### src/rtl/vec_dot_engine.sv
// Streaming dot-product engine: loads vectors A and B element by element, runs N MAC cycles, then holds the result until it is consumed.
// Optional build macro VEC_DOT_SAT_EN selects a saturated out_data; by default out_data is truncated.
module vec_dot_engine #(
  parameter int unsigned W = 8,
  parameter int unsigned N = 8,
  parameter int unsigned OUT_W = 8,
  localparam int unsigned ACC_W = 2 * W + $clog2(N + 1)
) (
  input  logic             clk,
  input  logic             rst,
  input  logic [W-1:0]     in_data,
  input  logic             in_valid,
  output logic             in_ready,
  output logic [OUT_W-1:0] out_data,
  output logic             out_valid,
  input  logic             out_ready,
  output logic             out_ovf,
  output logic [ACC_W-1:0] acc_full,
  output logic [1:0]       state
);

  localparam int unsigned IDX_W = (N > 1) ? $clog2(N) : 1;

  localparam logic [1:0] S_LOAD_A = 2'd0;
  localparam logic [1:0] S_LOAD_B = 2'd1;
  localparam logic [1:0] S_MAC    = 2'd2;
  localparam logic [1:0] S_OUT    = 2'd3;

  logic [1:0]       state_next;
  logic [IDX_W-1:0] idx_q;
  logic [IDX_W-1:0] idx_next;
  logic [ACC_W-1:0] acc_q;
  logic [ACC_W-1:0] acc_next;
  logic [ACC_W-1:0] prod;
  logic             idx_last;
  logic             a_we;
  logic             b_we;

  logic [W-1:0] a_mem [N];
  logic [W-1:0] b_mem [N];

  assign idx_last = (idx_q == IDX_W'(N - 1));
  assign prod     = ACC_W'(a_mem[idx_q]) * ACC_W'(b_mem[idx_q]);

  // State, index and accumulator registers
  always_ff @(posedge clk) begin
    if (!rst) begin
      state <= S_LOAD_A;
      idx_q <= '0;
      acc_q <= '0;
    end else begin
      state <= state_next;
      idx_q <= idx_next;
      acc_q <= acc_next;
    end
  end

  // Operand storage; contents survive reset since a new load overwrites every entry
  always_ff @(posedge clk) begin
    if (a_we) a_mem[idx_q] <= in_data;
    if (b_we) b_mem[idx_q] <= in_data;
  end

  always_comb begin
    state_next = state;
    idx_next   = idx_q;
    acc_next   = acc_q;
    a_we       = 1'b0;
    b_we       = 1'b0;
    case (state)
      S_LOAD_A: begin
        if (in_valid) begin
          a_we = 1'b1;
          if (idx_last) begin
            state_next = S_LOAD_B;
            idx_next   = '0;
          end else begin
            idx_next = idx_q + IDX_W'(1);
          end
        end
      end
      S_LOAD_B: begin
        if (in_valid) begin
          b_we = 1'b1;
          if (idx_last) begin
            state_next = S_MAC;
            idx_next   = '0;
            acc_next   = '0;
          end else begin
            idx_next = idx_q + IDX_W'(1);
          end
        end
      end
      S_MAC: begin
        acc_next = acc_q + prod;
        if (idx_last) begin
          state_next = S_OUT;
          idx_next   = '0;
        end else begin
          idx_next = idx_q + IDX_W'(1);
        end
      end
      default: begin
        if (out_ready) state_next = S_LOAD_A;
      end
    endcase
  end

  // Outputs are pure decodes of the state and accumulator registers
  assign in_ready  = (state == S_LOAD_A) || (state == S_LOAD_B);
  assign out_valid = (state == S_OUT);
  assign acc_full  = acc_q;
  assign out_ovf   = |(acc_q >> OUT_W);

`ifdef VEC_DOT_SAT_EN
  assign out_data = out_ovf ? {OUT_W{1'b1}} : OUT_W'(acc_q);
`else
  assign out_data = OUT_W'(acc_q);
`endif

endmodule

### config.mk
export PLATFORM = ihp-sg13g2
export DESIGN_NAME = vec_dot_engine
export DESIGN_NICKNAME = d
export VERILOG_FILES = /design/src/rtl/vec_dot_engine.sv
export SDC_FILE = /design/constraint.sdc
export NUM_CORES = 1
export LEC_CHECK = 0
export ABC_CLOCK_PERIOD_IN_PS = 9400
export BUFFER_PORTS_ARGS = -buffer_cell sg13g2_buf_2
export CAP_MARGIN = 25
export CORE_UTILIZATION = 40
export DETAILED_ROUTE_END_ITERATION = 8
export GPL_ROUTABILITY_DRIVEN = 0
export PLACE_DENSITY_LB_ADDON = 0.25
export SLEW_MARGIN = 10
export SYNTH_ARGS = -nofsm -noshare
export SYNTH_HDL_FRONTEND = slang
export SYNTH_SLANG_ARGS = --single-unit
### constraint.sdc
create_clock -name clk -period 9.4 [get_ports clk]
set_clock_uncertainty 0.1 [all_clocks]
set_input_delay 2.82 -clock clk [delete_from_list [all_inputs] [get_ports clk]]
set_output_delay 2.82 -clock clk [all_outputs]
set_load 0.005 [all_outputs]
* Word-level counts from Yosys, hierarchy flattened
Memories as Yosys holds them, arrays and structs flattened. A register that Yosys moved wholly into a read port is not among the register bits.
Cells that the tools add are included.
** Cells by class
- $add $sub $neg :: 2
- $mul :: 1
- Equality and inequality tests :: 10
- Mux-type cells :: 24
- Reductions and logical operators :: 10
** Operators with widths (count)
- $mux 20 :: 2
- $pmux 20 s2 :: 1
- $add 20x16->20 :: 1
- $mux 3 :: 6
- $mul 8x8->16 :: 1
- $mux 2 :: 6
- $reduce_or 12->1 :: 1
- $ne 2x2->1 const B :: 5
- $mux 1 :: 7
- $pmux 2 s3 :: 1
- $pmux 3 s2 :: 1
- $reduce_and 6->1 :: 1
- $eq 2x2->1 const B :: 2
- $reduce_bool 2->1 :: 2
- $reduce_bool 4->1 :: 1
- $add 3x1->3 const B :: 1
- $eq 3x3->1 const B :: 1
- $reduce_and 3->1 :: 1
- $eq 2x1->1 const B :: 1
- $logic_not 2->1 :: 1
- $ne 2x1->1 const B :: 1
- $reduce_and 2->1 :: 1
- $reduce_or 2->1 :: 1
- $logic_or 1x1->1 :: 1
** Storage, ports and cells
- Register bits :: 25
- RAM bits :: 128
- Input bits :: 12
- Logic and storage cells :: 52
- Memories :: 2
** Memory list
- a_mem :: words 8, bits a word 8, read ports 1, clocked after Yosys merged registers in 1, write ports 1, RTL line 39 : logic [W-1:0] a_mem [N];
- b_mem :: words 8, bits a word 8, read ports 1, clocked after Yosys merged registers in 1, write ports 1, RTL line 40 : logic [W-1:0] b_mem [N];

* Longest topological paths before layout
Gate-level depths: netlist of run 1.
- Depth in word-level cells :: 6
- Gate-level depth with buffers :: 26
- Gate-level depth less buffers :: 18

* Worst setup path before layout of run 1
No wires, ideal clock.
- Path type :: input to register
- Start point :: in in_valid
- End point :: reg acc_q[17] (netlist: acc_full[17])
- Setup time :: 0.127 ns
- Arrival time :: 3.719 ns
- Path slack :: 5.454 ns
- Stages :: 8
- Buffers on the path :: 2
- Cell sequence :: nor2b_1 nand2_1 nor2_1 buf_1 nor2_1 buf_1 o21ai_1 a21oi_1
** On the way
- Cells in the longest elaborated chain, start to end :: 2
** Ends and longest elaborated chain
- start, declared :: RTL line 12 : input logic in_valid,
- $ne 2x2->1 (no source line)
- $reduce_and 3->1 (no source line)
- end signal, assigned :: RTL line 54 : acc_q <= acc_next;
- end, declared :: RTL line 32 : logic [ACC_W-1:0] acc_q;
Every way passes these cells.
A chain may end at the register's enable or synchronous reset.

==> results of run 1 <==
## power by group
group,switching (µW),internal [µW]
clock,237,506
combinational,132,111
sequential,25.7,974
total,395,1590
## Yosys cell counts (all sizes together)
cell	number	area share
dfrbpq	156	0.38
mux2	149	0.13
buf	124	0.065
nand2	121	0.044
xnor2	85	0.061
nor2	75	0.027
o21ai	65	0.029
a21oi	63	0.028
nand3	62	0.028
xor2	39	0.028
inv	36	0.0097
a22oi	33	0.018
mux4	33	0.062
a21o	28	0.017
and2	25	0.011
nand4	22	0.012
nor3	15	0.0067
a221oi	13	0.0093
nand2b	13	0.0058
nand3b	13	0.0081
nor2b	11	0.0049
and3	9	0.0056
or2	8	0.0036
and4	6	0.0043
nor4	5	0.0027
or3	3	0.0019
tiehi	1	0.00036
## flip-flops by register name (all words and copies together) (netlist names), named ones only
| name | flops |
|---|---|
| a_mem | 64 |
| b_mem | 64 |
| acc_full | 20 |
| idx_q | 3 |
| state | 2 |
## stage by stage
| stage | cells | area (µm²) | total power [µW] | worst slack [ps] |
|---|---|---|---|---|
| 3_3_place_gp | 1368 | 21100 | 1240 | 4710 |
| 4_1_cts | 1421 | 22700 | 1990 | 4720 |
| 5_1_grt | 1421 | 22700 | 2050 | 4280 |
| 3_5_place_dp | 1368 | 21100 | 1250 | 4660 |
| 6_report | 1421 | 22700 | 1990 | 4700 |
| 2_1_floorplan | 1368 | 21500 | 1210 | 5450 |
## per-layer routing
layer / GRT usage / share of wire / up-vias
Metal1: - / - / 4644
Metal2: 0.187 / 0.53 / 4025
Metal3: 0.123 / 0.45 / 180
Metal4: 0.000572 / 0.024 / 2
Metal5: 0 / 0.0010 / -
## how the worst max path moves through the flow
stage	startpoint	end	slack, ps	cells past startpoint
floorplan	in_valid	acc_full[17]	5450	8
global placement	in_valid	b_mem[0][0]	4710	5
detailed placement	in_valid	b_mem[0][0]	4660	5
CTS	flop	acc_full[19]	4720	23
global route	flop	acc_full[19]	4280	23
finish	flop	acc_full[19]	4700	23
## cells in the final DEF, fill, tap and decap left out
cell type  Yosys  layout
dfrbpq_1     156     156
tiehi          1     156
mux2_1       147     147
nand2_1      118     118
xnor2_1       85      85
buf_1         80      80
nor2_1        74      74
o21ai_1       65      65
a21oi_1       63      63
nand3_1       62      62
buf_2         19      44
inv_1         35      39
xor2_1        39      39
mux4_1        33      33
a22oi_1       33      33
buf_8         12      33
a21o_1        28      28
and2_1        25      25
nand4_1       22      22
buf_16         3      16
nor3_1        15      15
nand2b_1      13      13
nand3b_1      13      13
a221oi_1      13      13
nor2b_1       11      11
and3_1         9       9
or2_1          8       8
and4_1         6       6
nor4_1         5       5
nand2_2        3       3
or3_1          3       3
mux2_2         2       2
inv_2          1       1
nor2_2         1       1
## cell type report
class                           instances  area [µm²]
Multi-Input combinational cell        896       11200
Clock inverter                          4        21.8
Sequential cell                       156        7640
Clock buffer                           49        1500
Timing Repair Buffer                  124         980
Fill cell                            2999       27500
Tie cell                              156        1130
Inverter                               36         198
## kinds of logic after synthesis
| kind of cell | count (synthesis) | synth area share |
|---|---|---|
| buf+inv | 160 | 0.0745 |
| simple gates | 388 | 0.165 |
| flops | 156 | 0.376 |
| mux | 182 | 0.195 |
| other cells | 1 | 0.000357 |
| compound gates | 202 | 0.101 |
| xor+xnor | 124 | 0.0885 |
==> summary.md, run 1 <==
| Metric | Value |
|---|---|
| Via Count | 8851 |
| Pins Over Slew Limit | 0 |
| DRT iter0 DRCs | 432 |
| Starting Density | 0.405 |
| Area growth, synth to finish | 11.4% |
| Crit start category | flop |
| Max transition margin | 0.542 |
| RR Endpoint | acc_full[19] |
| Worst Path Buf+Inv | 5 |
| Post-route ant nets | 0 |
| # DRC | 0 |
| Most used cell, CP | buf_1 |
| Tot GR Track Use | 0.0761 |
| Least-Margin Pin Slew | 1150 ps |
| Max stage delay on crit path | 300 ps |
| Number of global-route vias before repair | 8905 |
| Outcome | finished with violations |
| Initial antenna violation count | 0 |
| Metal4 WL | 962 µm |
| Layout Utilization | 0.451 |
| PD cells | 87.8 nW/µm² |
| Hold path startpoint | a_mem[0][4] |
| Detailed-router iteration count before antenna repair | 5 |
| CP max stage cell | o21ai_1 |
| Crit Path Class | flop to flop |
| Min Tclk post-route | 4700 ps |
| Metal3 WL | 17700 µm |
| Setup crit end kind | flop |
| Worst R2R Setup Slack | 4700 ps |
| H-tree depth reported by CTS | 5 |
| Seq cells post-synth | 156 |
| Netlist cell types | 35 |
| Final net count | 1431 |
| Largest net degree at the start of global routing | 17 |
| Setup TNS | 0 ps |
| Synthesized area | 20300 µm² |
| DIE AREA | 67900 µm² |
| RSZ-0062 raised after global routing | no |
| Number of setup buffers added after CTS | 0 |
| Tap cell count | 0 |
| Post-CTS sizing | 0 |
| CTS Buf Count | 49 |
| WHS | 216 ps |
| Final worst-path cycle share | 0.500 |
| FMAX | 0.213 GHz |
| CP Max Fanout | 8 |
| Hold Vio Cnt, Final | 0 |
| CTS root buf | buf_8 |
| CP delay by family, top | buffers and inverters |
| IO buf count | 44 |
| CP Cell Sequence | buf_1 -> buf_1 -> buf_1 -> buf_1 -> mux4_1 -> mux2_2 -> buf_1 -> nand2_1 -> xor2_1 -> xnor2_1 -> xor2_1 -> xor2_1 -> xnor2_1 -> nand3_1 -> a221oi_1 -> a221oi_1 -> and4_1 -> or3_1 -> a21o_1 -> o21ai_1 -> nand4_1 -> mux2_1 -> nor2_2 |
| Endpoints failing setup | 0 |
| Synthesized instance count | 1213 |
| Avg Inst Size Synth | 16.8 µm² |
| DPL Wire Length | 29900 µm |
| WP data required | 9550 ps |
| Leakage power | 1.84 µW |
| Clock sinks | 156 |
| Register area share after synthesis | 0.376 |
| Die height | 261 µm |
| Metal2 WL | 20800 µm |
| # IOs | 45 |
| Number of core rows | 59 |
| First-pass GRT wire length | 60900 µm |
| Worst-skew pair later-pin latency | 370 ps |
| Worst Hold Class | flop to flop |
| Worst R2R Path Depth | 23 |
| Share of layout cells above drive strength 1 | 0.0704 |
| Worst EP arrival | 4850 ps |
| Cts hold-fix bufs | 0 |
| Worst vdd ir | 3750 µV |
| Reg clk slew, reported paths | 30 ps |
| Core Footprint | 50200 µm² |
| Max capacitance violation total | 0 |
| Worst Hold End | a_mem[0][4] |
| GRT overflow | 0 |
| Wirelength per Cell | 27.7 µm |
| Max-fanout violation count | 1 |
| Yosys warning count | 1 |
| Number of diodes | 0 |
| CTS max path bufs | 3 |
| Failing checks | fanout limit |
| Hold path depth | 1 |
| CTS tree | built |
| Vias per cell | 6.23 |
| Die W | 261 µm |
| Routed wire length | 39400 µm |
No activity file was read; power rests on OpenSTA's default activity.
==> run 2, diff against run 1 <==
ABC_CLOCK_PERIOD_IN_PS = 4600   (was 9400)
clock period = 4.6 ns   (was 9.4 ns; I/O delays follow)
==> summary.md, run 2 (same netlist as run 1, synthesis figures left out) <==
| Metric | Value |
|---|---|
| CTS root buf | buf_8 (unchanged) |
| DRT iter0 DRCs | 472 (was 432) |
| Endpoints failing setup | 0 (unchanged) |
| Hold Vio Cnt, Final | 0 (unchanged) |
| Detailed-router iteration count before antenna repair | 4 (was 5) |
| Routed wire length | 39400 µm (about the same) |
| Reg clk slew, reported paths | 30 ps (about the same) |
| Worst EP arrival | 4420 ps (was 4850 ps) |
| Tap cell count | 0 (unchanged) |
| Wirelength per Cell | 27.5 µm (was 27.7 µm) |
| Pins Over Slew Limit | 0 (unchanged) |
| Most frequent cells in the layout | tiehi, dfrbpq_1, mux2_1, nand2_1, buf_1 (was dfrbpq_1, tiehi, mux2_1, nand2_1, xnor2_1) |
| Die height | 261 µm (unchanged) |
| Post-route ant nets | 0 (unchanged) |
| Setup TNS | 0 ps (unchanged) |
| Internal | 3250 µW (was 1590 µW) |
| Area growth, synth to finish | 12.0% (was 11.4%) |
| RSZ-0062 raised after global routing | no (unchanged) |
| IO buf count | 44 (unchanged) |
| Min Tclk post-route | 4280 ps (was 4700 ps) |
| Crit Path Class | flop to flop (unchanged) |
| Tot GR Track Use | 0.0763 (was 0.0761) |
| Clock sinks | 156 (unchanged) |
| Leakage power | 1.83 µW (was 1.84 µW) |
| Max-fanout violation count | 1 (unchanged) |
| Die W | 261 µm (unchanged) |
| Max capacitance violation total | 0 (unchanged) |
| Filler cells | 2981 (was 2999) |
| # IOs | 45 (unchanged) |
| Worst Hold Class | flop to flop (unchanged) |
| Reg area | 7640 µm² (about the same) |
| Initial antenna violation count | 0 (unchanged) |
| FMAX | 0.234 GHz (was 0.213 GHz) |
| WP data required | 4740 ps (was 9550 ps) |
| Setup crit end kind | flop (unchanged) |
| Commonest non-fill, non-tap cell in the layout | tiehi |
| DPL Wire Length | 29900 µm (about the same) |
| CTS tree | built (unchanged) |
| Worst vdd ir | 6020 µV (was 3750 µV) |
| P_sw | 794 µW (was 395 µW) |
| Share of layout cells above drive strength 1 | 0.0760 (was 0.0704) |
| CP Max Fanout | 8 (unchanged) |
| Comb pwr share | 0.122 (was 0.123) |
| Sequential Power Share | 0.505 (was 0.503) |
| GRT overflow | 0 (unchanged) |
| H-tree depth reported by CTS | 5 (unchanged) |
| Core Footprint | 50200 µm² (unchanged) |
| Number of global-route vias before repair | 9031 (was 8905) |
| Max transition margin | 0.605 (was 0.542) |
| CTS Buf Count | 49 (unchanged) |
| First-pass GRT wire length | 60900 µm (about the same) |
| CTS max path bufs | 3 (unchanged) |
| WHS | 213 ps (was 216 ps) |
| Failing checks | fanout limit (unchanged) |
| Via Count | 8952 (was 8851) |
| Outcome | finished with violations (unchanged) |
| Worst-skew pair later-pin latency | 380 ps (was 370 ps) |
| Cells after DPL | 1380 (was 1368) |
| Number of core rows | 59 (unchanged) |
| Clock power share | 0.374 (was 0.375) |
| Non-Filler Instances | 1435 (was 1421) |
| Crit start category | flop (unchanged) |
| Layout Utilization | 0.454 (was 0.451) |
| DIE AREA | 67900 µm² (unchanged) |
| Switch share | 0.196 (was 0.199) |
| Multi-input logic area | 11200 µm² (unchanged) |
| Final worst-path cycle share | 0.930 (was 0.500) |
| Least-Margin Pin Slew | 989 ps (was 1150 ps) |
| # DRC | 0 (unchanged) |
| Cts hold-fix bufs | 0 (unchanged) |
| Final net count | 1445 (was 1431) |
| Largest net degree at the start of global routing | 17 (unchanged) |
| PD cells | 178 nW/µm² (was 87.8 nW/µm²) |
| Starting Density | 0.405 (unchanged) |
| Final Power | 4050 µW (was 1990 µW) |
| Vias per cell | 6.24 (was 6.23) |
| Number of diodes | 0 (unchanged) |
[run 2: critical path, stage by stage (launching register included)]
cell and delay (ps):
dfrbpq_1 300, buf_1 200, buf_1 210, mux4_1 210
mux2_1 190, buf_1 160, buf_1 110, nand2_1 50
xor2_1 140, xor2_1 320, xnor2_1 170, xnor2_1 180
a221oi_1 230, o21ai_1 190, nor2_1 100, a221oi_1 110
and4_1 120, or3_1 240, a21o_1 160, o21ai_1 270
buf_1 150, nand3_1 80, a22oi_1 90, a21oi_1 70
[run 2: metal layers]
metal   global-route usage  vias up  wire length [µm]
Metal1                   -     4668                 -
Metal5                   0        -                 0
Metal3               0.128      141             18100
Metal4            0.000127        0               858
Metal2               0.183     4143             20500
[run 2: final cells by class]
type / instances / area share
multi-input cells: 896 / 0.491
flip-flops and latches: 156 / 0.336
clock buffers: 49 / 0.0660
tie cells: 156 / 0.0497
repair buffers: 138 / 0.0481
inverters: 36 / 0.00868
clock inverters: 4 / 0.000956
[run 2: stage by stage]
stage	instance area, µm²	worst slack [ps]
2_1_floorplan	21500	1290
3_3_place_gp	21200	433
3_5_place_dp	21200	352
4_1_cts	22800	329
5_1_grt	22800	13.0
6_report	22800	320
[run 2: power groups by stage]
stage | logic, µW | registers, µW | clock network [µW]
final | 493 | 2040 | 1510
after global routing | 541 | 2050 | 1600
after CTS | 491 | 2040 | 1530
after detailed placement | 488 | 2060 | 0
after global placement | 482 | 2060 | 0
after floorplan | 438 | 2030 | 0
[run 2: path summary, 6_finish.rpt]
kind	from	end	slack, ps	depth (start not counted)
min	b_mem[0][7]	b_mem[0][7]	210	1
min reg2reg	b_mem[0][7]	b_mem[0][7]	210	1
max	flop	acc_full[18]	320	23
max reg2reg	flop	acc_full[18]	320	23
[run 2: what timing repair did]
action | 4_1_cts | 5_1_grt
hold endpoints to repair | 0 | 0
gates resized for setup | 0 | 1
endpoints found under the setup margin | 0 | 3
setup buffers | 0 | 2
